--- config.mk ---
export PLATFORM = ihp-sg13g2
export DESIGN_NAME = trail_writer
export DESIGN_NICKNAME = d
export VERILOG_FILES = /design/src/rtl/trail_writer.sv
export SDC_FILE = /design/constraint.sdc
export NUM_CORES = 1
export LEC_CHECK = 0
export BUFFER_PORTS_ARGS = -buffer_cell sg13g2_buf_2
export CAP_MARGIN = 25
export CORE_AREA = 22 22 184 203
export CTS_CLUSTER_DIAMETER = 100
export DETAILED_ROUTE_END_ITERATION = 8
export DIE_AREA = 0 0 206 225
export GPL_TIMING_DRIVEN = 0
export PLACE_DENSITY = 0.66
export REMOVE_ABC_BUFFERS = 1
export SLEW_MARGIN = 20
export SYNTH_ARGS = -nofsm -noshare
export SYNTH_HDL_FRONTEND = slang
export SYNTH_SLANG_ARGS = --single-unit
--- constraint.sdc ---
create_clock -name Clk -period 3.1 [get_ports Clk]
set_input_delay 0.775 -clock Clk [delete_from_list [all_inputs] [get_ports Clk]]
set_output_delay 0.775 -clock Clk [all_outputs]
set_load 0.05 [all_outputs]
--- src/rtl/trail_writer.sv ---
// trail_writer: frame-buffer write engine that clears the buffer and stamps both bikes' trail squares each frame.
// Optional border walls drawn during clear when TRAIL_BORDER_EN is defined.
module trail_writer #(
   parameter int         TRAIL_W    = 4,
   parameter logic [3:0] BG_COLOR   = 4'h8,
   parameter logic [3:0] BLUE_TRAIL = 4'h6,
   parameter logic [3:0] RED_TRAIL  = 4'h4,
   parameter logic [3:0] WALL_COLOR = 4'hE
) (
   input  logic        Clk,
   input  logic        Reset,
   input  logic        frame_clk,
   input  logic        clear_req,
   input  logic        paint_en,
   input  logic [9:0]  Blue_X_real,
   input  logic [9:0]  Blue_Y_real,
   input  logic [9:0]  Red_X_real,
   input  logic [9:0]  Red_Y_real,
   output logic        WE,
   output logic [18:0] write_address,
   output logic [15:0] Data_In,
   output logic        busy,
   output logic        done
);
   typedef enum logic [1:0] {IDLE, CLEAR, PAINT_B, PAINT_R} state_t;
   localparam int          HW    = TRAIL_W / 2;
   localparam logic [17:0] NW    = 18'(TRAIL_W * HW);
   localparam logic [17:0] WORDS = 18'd153600;

   state_t      state_q, state_d;
   logic [17:0] cnt_q, cnt_d;
   logic        pend_q, pend_d, boot_q, boot_d;
   logic [2:0]  sync_q, sync_d;
   logic [9:0]  bx_q, bx_d, by_q, by_d, rx_q, rx_d, ry_q, ry_d;
   logic        we_q, we_d, busy_q, busy_d, done_q, done_d;
   logic [18:0] addr_q, addr_d;
   logic [15:0] data_q, data_d;
   logic        edge_det, at_end, wall;
   logic [9:0]  px, py;
   logic [17:0] pi;
   logic [19:0] pw;
   logic [3:0]  clr_c;

   // {valid, address} of word i of a square whose top-left pixel is (x, y)
   function automatic logic [19:0] pix(input logic [9:0] x, input logic [9:0] y, input logic [17:0] i);
      logic [10:0] row;
      logic [9:0]  col;
      row = {1'b0, y} + 11'(i / 18'(HW));
      col = {1'b0, x[9:1]} + 10'(i % 18'(HW));
      return {row <= 11'd479 && col <= 10'd319, {8'd0, row} * 19'd320 + {9'd0, col}};
   endfunction

   assign edge_det = sync_q[1] & ~sync_q[2];
   assign at_end   = cnt_q == NW;
   // IDLE launches blue word 0 straight from the inputs; the last PAINT_B cycle launches red word 0
   assign px = (state_q == IDLE) ? Blue_X_real : (state_q == PAINT_B && !at_end) ? bx_q : rx_q;
   assign py = (state_q == IDLE) ? Blue_Y_real : (state_q == PAINT_B && !at_end) ? by_q : ry_q;
   assign pi = (state_q == IDLE || at_end) ? '0 : cnt_q;
   assign pw = pix(px, py, pi);

`ifdef TRAIL_BORDER_EN
   logic [8:0] col_q, col_d;
   assign wall = cnt_q < 18'd320 || cnt_q >= WORDS - 18'd320 || col_q == 9'd0 || col_q == 9'd319;
   always_comb col_d = (state_q == CLEAR && cnt_q != WORDS) ? ((col_q == 9'd319) ? 9'd0 : col_q + 9'd1) : 9'd0;
   always_ff @(posedge Clk or negedge Reset)
      if (!Reset) col_q <= '0;
      else col_q <= col_d;
`else
   assign wall = 1'b0;
`endif
   assign clr_c = wall ? WALL_COLOR : BG_COLOR;

   always_comb begin
      sync_d  = {sync_q[1:0], frame_clk};
      state_d = state_q;
      cnt_d   = cnt_q;
      pend_d  = pend_q;
      boot_d  = boot_q;
      bx_d    = bx_q;
      by_d    = by_q;
      rx_d    = rx_q;
      ry_d    = ry_q;
      we_d    = 1'b0;
      addr_d  = addr_q;
      data_d  = data_q;
      done_d  = 1'b0;
      case (state_q)
         IDLE: begin
            if (clear_req || pend_q || boot_q) begin
               state_d = CLEAR;
               cnt_d   = '0;
               pend_d  = 1'b0;
               boot_d  = 1'b0;
            end else if (edge_det && paint_en) begin
               bx_d           = Blue_X_real;
               by_d           = Blue_Y_real;
               rx_d           = Red_X_real;
               ry_d           = Red_Y_real;
               {we_d, addr_d} = pw;
               data_d         = {4'h0, BLUE_TRAIL, 4'h0, BLUE_TRAIL};
               cnt_d          = 18'd1;
               state_d        = PAINT_B;
            end
         end
         CLEAR: begin
            if (cnt_q == WORDS) begin
               state_d = IDLE;
               done_d  = 1'b1;
            end else begin
               we_d   = 1'b1;
               addr_d = {1'b0, cnt_q};
               data_d = {4'h0, clr_c, 4'h0, clr_c};
               cnt_d  = cnt_q + 18'd1;
            end
         end
         PAINT_B: begin
            pend_d         = pend_q | clear_req;
            {we_d, addr_d} = pw;
            data_d         = at_end ? {4'h0, RED_TRAIL, 4'h0, RED_TRAIL} : {4'h0, BLUE_TRAIL, 4'h0, BLUE_TRAIL};
            cnt_d          = at_end ? 18'd1 : cnt_q + 18'd1;
            state_d        = at_end ? PAINT_R : PAINT_B;
         end
         default: begin
            pend_d = pend_q | clear_req;
            if (!at_end) begin
               {we_d, addr_d} = pw;
               data_d         = {4'h0, RED_TRAIL, 4'h0, RED_TRAIL};
               cnt_d          = cnt_q + 18'd1;
            end else if (pend_d) begin
               state_d = CLEAR;
               cnt_d   = '0;
               pend_d  = 1'b0;
            end else begin
               state_d = IDLE;
               done_d  = 1'b1;
            end
         end
      endcase
      busy_d = state_d != IDLE;
   end

   always_ff @(posedge Clk or negedge Reset) begin
      if (!Reset) begin
         state_q <= IDLE;
         cnt_q   <= '0;
         pend_q  <= 1'b0;
         boot_q  <= 1'b1;
         sync_q  <= '0;
         bx_q    <= '0;
         by_q    <= '0;
         rx_q    <= '0;
         ry_q    <= '0;
         we_q    <= 1'b0;
         addr_q  <= '0;
         data_q  <= '0;
         busy_q  <= 1'b0;
         done_q  <= 1'b0;
      end else begin
         state_q <= state_d;
         cnt_q   <= cnt_d;
         pend_q  <= pend_d;
         boot_q  <= boot_d;
         sync_q  <= sync_d;
         bx_q    <= bx_d;
         by_q    <= by_d;
         rx_q    <= rx_d;
         ry_q    <= ry_d;
         we_q    <= we_d;
         addr_q  <= addr_d;
         data_q  <= data_d;
         busy_q  <= busy_d;
         done_q  <= done_d;
      end
   end

   assign WE            = we_q;
   assign write_address = addr_q;
   assign Data_In       = data_q;
   assign busy          = busy_q;
   assign done          = done_q;
endmodule
==> results of run 1 <==
[final cells by class]
class	count	area, um^2
sequential	88	4320
timing repair buffer	309	2780
fill	1659	13000
inverter	29	158
clock buffer	17	749
multi-input combinational	703	7580
tie	10	72.6
clock inverter	8	43.5
[metal layers]
metal,global-route usage,wire length [um],up-vias
Metal2,0.226,15900,3590
Metal1,-,-,3768
Metal5,0,78,-
Metal3,0.145,14300,415
Metal4,0.00246,2480,13
[power by group]
group	switching, mW	internal (mW)	total (mW)
logic	0.0388	0.0171	0.0560
clock network	0.383	0.780	1.16
registers	0.000272	1.50	1.50
total	0.422	2.30	2.72
[logic make-up after synthesis]
family / after synthesis
simple gates: 379
compound gates: 228
buf+inv: 128
flops: 88
mux: 56
xor+xnor: 40
other cells: 1
[flip-flops by register name, summed over array words and instances, names as in the netlist]
signal,cells
bx_q,9
state_q,2
pend_q,1
rx_q,9
cnt_q,18
boot_q,1
write_address,19
WE,1
sync_q,3
ry_q,10
done,1
by_q,10
Data_In,3
busy,1
[metrics by stage]
step,hold WS [ps],util,cell area [um^2],setup WS (ps),cells
finish,195,0.546,15700,-174,1164
detailed placement,186,0.462,13300,-1150,992
global placement,184,0.439,12600,-2120,900
global route,200,0.546,15700,-338,1164
floorplan,184,-,12000,-564,830
CTS,191,0.530,15200,4.49,1124
[worst reg2reg max path, delay by kind of cell, from the launching register on]
kind | cells | stage delay, ps
buffers and inverters | 7 | 730
XOR/XNOR | 3 | 320
multiplexers | 1 | 190
AO/OA/AOI/OAI | 5 | 680
flip-flops | 1 | 200
AND/OR/NAND/NOR | 6 | 1020
[worst paths after layout]
check,slack (ps),startpoint,endpoint,cells past startpoint
worst max register to register,-170,cnt_q[0],write_address[16],22
min in group asynchronous,1020,Reset,ry_q[8],3
worst max-delay path,-170,cnt_q[0],write_address[16],22
max in group asynchronous,1470,Reset,Data_In[9],5
worst min-delay path,190,sync_q[0],sync_q[1],0
worst min register to register,190,sync_q[0],sync_q[1],0
[layout by cell type (no fill, tap or decap), types with 37 or more instances in the layout]
cell type	synthesis	routed
a21oi_1	59	51
and2_1	44	41
buf_1	64	170
buf_2	25	111
dfrbpq_1	88	83
inv_1	29	37
mux2_1	55	52
nand2_1	101	99
nand3_1	44	44
nor2_1	60	60
o21ai_1	95	95
[what timing repair did]
item,in CTS,in global routing
endpoints found under the setup margin,12,10
hold endpoints to repair,0,0
setup buffers,112,45
pin swaps,56,53
gates resized for setup,78,27
==> impl_metrics.yaml, run 1 <==
run_status:
  violations: "max-fanout violations, negative setup slack"
  status: "complete, but fails checks"
detailed_routing:
  avgRoutedWirePerCell_um: 28.2
  drtIter0Drc: 606
  drcViolationCount: 0
  ant_nets: 0
  route.vias.total: 7786
  routed_wl_mm: 32.8
  vias_per_cell: 6.69
  dr.pass1.iters: 5
grt:
  grt_pass1_wl_mm: 49.1
  grt_usage: 0.0913
  first_global_vias: 7277
  antenna_found_initial: 0
  grt_start_max_net_pins: 17
  grt-ovfl-total: 0
timing:
  slew-limit-headroom: 0.868
  fin_crit_sh: 1.06
  tns_ps: -851
  slew_viol_final: 0
  setup_ws_ps: -174
  skew_ps: 13.4
  finalSetupViolations: 7
  fmax_ghz: 0.305
  period_minus_slack_ps: 3270
  tightest_slew_ps: 330
  finalHoldViolCount: 0
  rsz0062_at_grt: "yes"
  drv_fanout: 1
flow_run:
  cap_violations: 0
setup_path:
  cp_data_required_time_ps: 3260
  crit_family: "simple AND/OR/NAND/NOR gates"
  critical-path-max-stage-delay_ps: 310
  path_cells: "buf_8 > nor4_2 > and4_2 > buf_8 > mux2_2 > nand3_1 > buf_1 > nand3_1 > a221oi_1 > buf_1 > xnor2_1 > buf_2 > and2_1 > o21ai_1 > nand3_1 > buf_1 > a21oi_2 > a22oi_1 > xnor2_1 > buf_1 > xnor2_1 > o21ai_1"
  crit_type: "register to register"
  cpMostUsedCell: "buf_1"
  worstPathArrival_ps: 3440
  cp_num_buf_inv: 7
  worstPathMaxFanout: 7
  critPathLaunchType: "register"
  crit_path_top_delay_cell: "and4_2"
  end_kind: "register"
layout:
  n_antenna_cell: 0
  drive_gt1_frac: 0.179
  fin_nets: 1203
  area.growth.synth_to_final_pct: 23.0
synth:
  synthMuxAreaShare: 0.0798
  synth_xor_area_frac: 0.0455
  yosysWarnings: 1
  yosysUniqueCellTypes: 38
  synthFlopType: "dfrbpq_1"
  yosysTopAreaCell: "dfrbpq_1"
  synthTopCellsByArea: "dfrbpq_1, mux2_1, o21ai_1, nand2_1, a21oi_1"
  synthesis.area_mm2: 0.0128
  synth_comb_area_leader: "simple AND/OR/NAND/NOR gates"
  postSynthAreaPerCell_um2: 13.9
  synth_common_cells: "nand2_1, o21ai_1, dfrbpq_1"
  synth_seq_cells: 88
  netlist_instances: 920
  synth_compound_area_frac: 0.186
  ys_seq_area_frac: 0.338
  yosys.area_share.simple: 0.271
  synthMostInstantiatedCell: "nand2_1"
  netlist.area_leader.share: 0.338
cts:
  cts_tree: "built"
  postCtsHoldBufs: 0
  clkTransAtPathRegs_ps: 30
  ctsHtreeMaxLevel: 4
  clock-root-buffer: "buf_8"
  cts_buffers: 17
  clockBufferDepth: 2
  clock-sinks: 88
  clock_latency_ps: 300
floorplan:
  io_pins: 83
  core_area_mm2: 0.0287
  fp.dieW_um: 206
  taps: 0
  design.die.area_mm2: 0.0464
  initial_utilization: 0.444
  die_height_um: 225
  rows: 47
place:
  gp_congestion: 0.503
  place.detailed.hpwl_mm: 23.9
  io_buffers: 70
worst_hold_path:
  min_path_type: "register to register"
power_and_ir_drop:
  total_power_mw: 2.72
  leakage_nw: 903
  ir_worst_vdd_mv: 9.02
  p_per_area_mw_per_mm2: 173
Power figures use the tool's default switching activity.
==> inputs of run 2 (changes only) <==
--- a/config.mk
+++ b/config.mk
@@ -7,14 +7,17 @@
 export LEC_CHECK = 0
 export BUFFER_PORTS_ARGS = -buffer_cell sg13g2_buf_2
 export CAP_MARGIN = 25
-export CORE_AREA = 22 22 184 203
+export CELL_PAD_IN_SITES_DETAIL_PLACEMENT = 0
+export CELL_PAD_IN_SITES_GLOBAL_PLACEMENT = 1
+export CORE_AREA = 22 22 188 207
 export CTS_CLUSTER_DIAMETER = 100
 export DETAILED_ROUTE_END_ITERATION = 8
-export DIE_AREA = 0 0 206 225
+export DIE_AREA = 0 0 210 229
 export GPL_TIMING_DRIVEN = 0
-export PLACE_DENSITY = 0.66
+export PLACE_DENSITY = 0.84
 export REMOVE_ABC_BUFFERS = 1
 export SLEW_MARGIN = 20
 export SYNTH_ARGS = -nofsm -noshare
 export SYNTH_HDL_FRONTEND = slang
 export SYNTH_SLANG_ARGS = --single-unit
+export TNS_END_PERCENT = 5
==> impl_metrics.yaml, run 2 (synthesis results as in run 1) <==
run_status:
  status: "complete, but fails checks"
  violations: "max-fanout violations, negative setup slack"
power_and_ir_drop:
  leakage_nw: 1000
  p_sw_frac: 0.152
  cell_internal_pwr_mw: 2.30
  combPwrFrac: 0.021
  clockPowerShare: 0.426
  p_switching_mw: 0.412
  ir_worst_vdd_mv: 1.86
  seqPwrFrac: 0.554
  p_per_area_mw_per_mm2: 178
setup_path:
  r2r-start: "cnt_q[1]"
  cp_data_required_time_ps: 3270
  worstPathArrival_ps: 3470
  end_kind: "register"
  worstPathMaxFanout: 8
  reg2regPathDepth: 24
  critPathLaunchType: "register"
  crit_type: "register to register"
  worst_r2r_endpoint: "write_address[16]"
  reg2reg_slack_ps: -200
floorplan:
  io_pins: 83
  initial_utilization: 0.425
  taps: 0
  rows: 48
  core_area_mm2: 0.0300
  die_height_um: 229
  fp.dieW_um: 210
  design.die.area_mm2: 0.0481
detailed_routing:
  dr.pass1.iters: 5
  drtIter0Drc: 440
  ant_nets: 0
  vias_per_cell: 6.64
  drcViolationCount: 0
  routed_wl_mm: 32.3
  route.vias.total: 7510
  avgRoutedWirePerCell_um: 28.6
grt:
  antenna_found_initial: 0
  first_global_vias: 7179
  grt_usage: 0.0889
  grt_start_max_net_pins: 17
  grt-ovfl-total: 0
  grt_pass1_wl_mm: 49.1
worst_hold_path:
  min_from: "sync_q[0]"
  holdPathStages: 0
  min_to: "sync_q[1]"
  min_path_type: "register to register"
layout:
  largest_reg_flops: 19
  n_antenna_cell: 0
  drive_gt1_frac: 0.167
  fin_nets: 1170
  area.growth.synth_to_final_pct: 19.5
  layout_commonest_cell: "buf_1"
  most-common-layout-cells: "buf_1, buf_2, nand2_1"
  multi_input_area_mm2: 0.00751
  ff_latch_area_mm2: 0.00432
  n_fill_cell: 1803
cts:
  clock-sinks: 88
  postCtsHoldBufs: 0
  ctsHtreeMaxLevel: 4
  clock_latency_ps: 300
  cts_buffers: 17
  clockBufferDepth: 2
  cts_tree: "built"
  clock-root-buffer: "buf_8"
  clkTransAtPathRegs_ps: 30
place:
  dp_slack_ps: -1080
  gp_congestion: 0.526
  place.detailed.hpwl_mm: 24.4
  io_buffers: 70
timing:
  rsz0062_at_grt: "yes"
  tns_ps: -880
  drv_fanout: 1
  setup_ws_ps: -198
  period_minus_slack_ps: 3300
  tightest_slew_ps: 406
  finalSetupViolations: 7
  fmax_ghz: 0.303
  finalHoldViolCount: 0
  slew_viol_final: 0
  skew_ps: 5.45
  fin_hold_ws_ps: 196
  slew-limit-headroom: 0.838
  fin_crit_sh: 1.06
flow_run:
  cap_violations: 0
==> run 2: final cells by class <==
cell class,instances,share of cell area
clock buffers,17,0.0492
clock inverters,8,0.00286
inverters,29,0.0104
multi-input cells,703,0.493
flip-flops and latches,88,0.283
tie cells,10,0.00476
repair buffers,276,0.157
==> run 2: critical path: stages, from the launching register on <==
cell	delay, ps
dfrbpq_2	190
buf_8	90
nor4_2	130
buf_2	140
and4_2	240
buf_8	110
mux2_2	190
nand3_1	100
buf_1	100
nand3_1	100
a221oi_1	190
buf_2	130
buf_1	70
xor2_1	170
nand3_1	130
nand4_1	80
buf_2	100
nand3_1	130
buf_2	130
a21oi_2	80
a22oi_1	140
xnor2_1	160
buf_2	110
xnor2_1	90
o21ai_1	70
==> run 2: per-layer routing <==
metal	wire [um]	part of all wire	up-vias	global-route usage
Metal3	14300	0.44	344	0.137
Metal4	2140	0.066	6	0.00225
Metal2	15800	0.49	3454	0.227
Metal5	42	0.0013	-	0
Metal1	-	-	3706	-
==> run 2: power by group through the flow <==
stage                     Sequential, mW  Combinational, mW  Clock [mW]
after floorplan                     1.51             0.0133           0
after CTS                           1.50             0.0559        1.17
after global placement              1.52             0.0488           0
final                               1.50             0.0563        1.15
after detailed placement            1.51             0.0559           0
after global routing                1.50             0.0611        1.22
==> run 2: how the worst max path moves through the flow <==
| stage | startpoint | end | slack (ps) | cells past startpoint |
|---|---|---|---|---|
| detailed placement | cnt_q[6] | write_address[17] | -1080 | 18 |
| CTS | state_q[0] | write_address[16] | 1 | 24 |
| global route | cnt_q[1] | write_address[16] | -370 | 25 |
| global placement | state_q[1] | write_address[17] | -1970 | 13 |
| finish | cnt_q[1] | write_address[16] | -200 | 24 |
| floorplan | state_q[0] | write_address[17] | -560 | 15 |
==> run 2: repair_timing <==
action	CTS	global route
resized for setup	68	12
pin swaps	50	33
setup buffers	96	23
setup endpoints to repair	12	11
==> run 2: metrics by stage <==
stage,utilization,instances,power (mW),cell area (um^2)
2_1_floorplan,-,830,1.53,12000
3_3_place_gp,0.420,900,1.56,12600
3_5_place_dp,0.442,992,1.57,13300
4_1_cts,0.500,1108,2.72,15000
5_1_grt,0.507,1131,2.78,15200
6_report,0.507,1131,2.71,15200
==> inputs of run 3 (changes only) <==
--- a/config.mk
+++ b/config.mk
@@ -6,15 +6,15 @@
 export NUM_CORES = 1
 export LEC_CHECK = 0
 export BUFFER_PORTS_ARGS = -buffer_cell sg13g2_buf_2
-export CAP_MARGIN = 25
 export CELL_PAD_IN_SITES_DETAIL_PLACEMENT = 0
 export CELL_PAD_IN_SITES_GLOBAL_PLACEMENT = 1
-export CORE_AREA = 22 22 188 207
+export CORE_AREA = 22 22 184 203
+export CTS_BUF_LIST = sg13g2_buf_8 sg13g2_buf_16
 export CTS_CLUSTER_DIAMETER = 100
 export DETAILED_ROUTE_END_ITERATION = 8
-export DIE_AREA = 0 0 210 229
+export DIE_AREA = 0 0 206 225
 export GPL_TIMING_DRIVEN = 0
-export PLACE_DENSITY = 0.84
+export PLACE_DENSITY = 0.85
 export REMOVE_ABC_BUFFERS = 1
 export SLEW_MARGIN = 20
 export SYNTH_ARGS = -nofsm -noshare
==> constraint.sdc (replaced) <==
create_clock -name Clk -period 3.3 [get_ports Clk]
set_input_delay 0.825 -clock Clk [delete_from_list [all_inputs] [get_ports Clk]]
set_output_delay 0.825 -clock Clk [all_outputs]
set_load 0.05 [all_outputs]
==> impl_metrics.yaml, run 3 (synthesis results as in run 1) <==
place:
  place.detailed.hpwl_mm: 24.1
  gp_congestion: 0.503
  placed_area_mm2: 0.0133
  dp_slack_ps: -936
  io_buffers: 70
  place_inst: 991
setup_path:
  r2r-start: "cnt_q[1]"
  worstPathArrival_ps: 3440
  worst_r2r_endpoint: "write_address[17]"
  crit_path_top_delay_cell: "and4_2"
  reg2reg_slack_ps: 50
  cpMostUsedCell: "buf_1"
  end_kind: "register"
  cp_data_required_time_ps: 3490
  reg2regPathDepth: 24
  path_cells: "buf_8 > nor4_2 > buf_2 > and4_2 > buf_1 > buf_1 > buf_1 > nand3_1 > a22oi_1 > buf_2 > buf_1 > nor2b_1 > nor2_1 > or4_1 > a21oi_2 > a221oi_1 > buf_2 > buf_1 > or3_1 > a221oi_1 > o21ai_1 > a21oi_2 > a21o_1 > and4_1"
  worstPathMaxFanout: 5
  critPathLaunchType: "register"
  critical-path-max-stage-delay_ps: 250
  crit_type: "register to register"
detailed_routing:
  dr.pass1.iters: 4
  drtIter0Drc: 464
  vias_per_cell: 6.54
  drcViolationCount: 0
  avgRoutedWirePerCell_um: 28.3
  routed_wl_mm: 31.8
  ant_nets: 0
  route.vias.total: 7340
timing:
  setup_ws_ps: 51.5
  fmax_ghz: 0.308
  rsz0062_at_grt: "yes"
  slew_viol_final: 0
  finalHoldViolCount: 0
  slew-limit-headroom: 0.857
  fin_hold_ws_ps: 201
  period_minus_slack_ps: 3250
  finalSetupViolations: 0
  skew_ps: 17.0
  drv_fanout: 1
  tightest_slew_ps: 359
  tns_ps: 0
  fin_crit_sh: 0.984
run_status:
  violations: "max-fanout violations"
  status: "complete, but fails checks"
flow_run:
  cap_violations: 0
cts:
  cts_tree: "built"
  clock-sinks: 88
  ctsHtreeMaxLevel: 4
  postCtsHoldBufs: 0
  clock-root-buffer: "buf_8"
  clkTransAtPathRegs_ps: 30
  clockBufferDepth: 2
  cts_buffers: 17
  clock_latency_ps: 310
worst_hold_path:
  min_from: "sync_q[0]"
  holdPathStages: 0
  min_path_type: "register to register"
  min_to: "sync_q[1]"
grt:
  grt_pass1_wl_mm: 47.1
  antenna_found_initial: 0
  first_global_vias: 7057
  grt_usage: 0.0881
  grt_start_max_net_pins: 17
  grt-ovfl-total: 0
layout:
  layout.cells.non_filler: 1122
  area.growth.synth_to_final_pct: 19.2
  final_area_mm2: 0.0152
  most-common-layout-cells: "buf_1, buf_2, nand2_1"
  largest_reg_flops: 19
  n_antenna_cell: 0
  n_fill_cell: 1676
  layout_commonest_cell: "buf_1"
  fin_nets: 1161
  drive_gt1_frac: 0.166
power_and_ir_drop:
  ir_worst_vdd_mv: 8.02
  leakage_nw: 930
  p_per_area_mw_per_mm2: 168
floorplan:
  taps: 0
  die_height_um: 225
  rows: 47
  io_pins: 83
  fp.dieW_um: 206
  design.die.area_mm2: 0.0464
  initial_utilization: 0.444
  core_area_mm2: 0.0287
run 3: cell types whose count changed in the layout (fill, tap and decap cells not counted), sizes merged:
cell | previous run | this run
buf | 293 | 284
run 3: power by group:
part,internal (mW),switching (mW)
registers,1.41,0.000393
clock network,0.734,0.353
logic,0.0159,0.0365
total,2.16,0.390
run 3: through the flow:
stage / utilization / power [mW]
after global routing: 0.529 / 2.61
final: 0.529 / 2.55
after global placement: 0.439 / 1.47
after CTS: 0.505 / 2.56
after floorplan: - / 1.43
after detailed placement: 0.462 / 1.47
run 3: per-layer routing:
| metal | wire length (um) | share of wire | GRT usage |
|---|---|---|---|
| Metal2 | 15800 | 0.50 | 0.213 |
| Metal3 | 14200 | 0.45 | 0.144 |
| Metal4 | 1820 | 0.057 | 0.00236 |
| Metal5 | 0 | 0 | 0 |
run 3: critical path: cells and delay by family, from the launching register on:
kind | cells | cell delay (ps)
DFF | 1 | 190
buffers and inverters | 9 | 830
and+or+nand+nor | 8 | 1210
AOI/OAI and AO/OA | 7 | 890
run 3: how the worst max path moves through the flow:
stage	from	to	slack (ps)	depth (start not counted)
4_1_cts	cnt_q[0]	write_address[17]	0.2	23
2_1_floorplan	state_q[0]	write_address[17]	-360	15
3_5_place_dp	state_q[0]	write_address[17]	-940	22
3_3_place_gp	state_q[0]	write_address[17]	-1780	13
5_1_grt	cnt_q[1]	write_address[17]	-150	23
6_report	cnt_q[1]	write_address[17]	50	24
run 3: layout make-up:
class | instances | area (um^2) | area share
tie | 10 | 72.6 | 0.00477
clock inverter | 8 | 43.5 | 0.00286
timing repair buffer | 267 | 2360 | 0.155
multi-input combinational | 703 | 7510 | 0.494
clock buffer | 17 | 749 | 0.0493
sequential | 88 | 4320 | 0.284
inverter | 29 | 158 | 0.0104
run 3: what timing repair did:
| action | 4_1_cts | 5_1_grt |
|---|---|---|
| setup endpoints to repair | 11 | 10 |
| pin swaps | 22 | 48 |
| setup buffers | 48 | 63 |
| resized for setup | 31 | 53 |
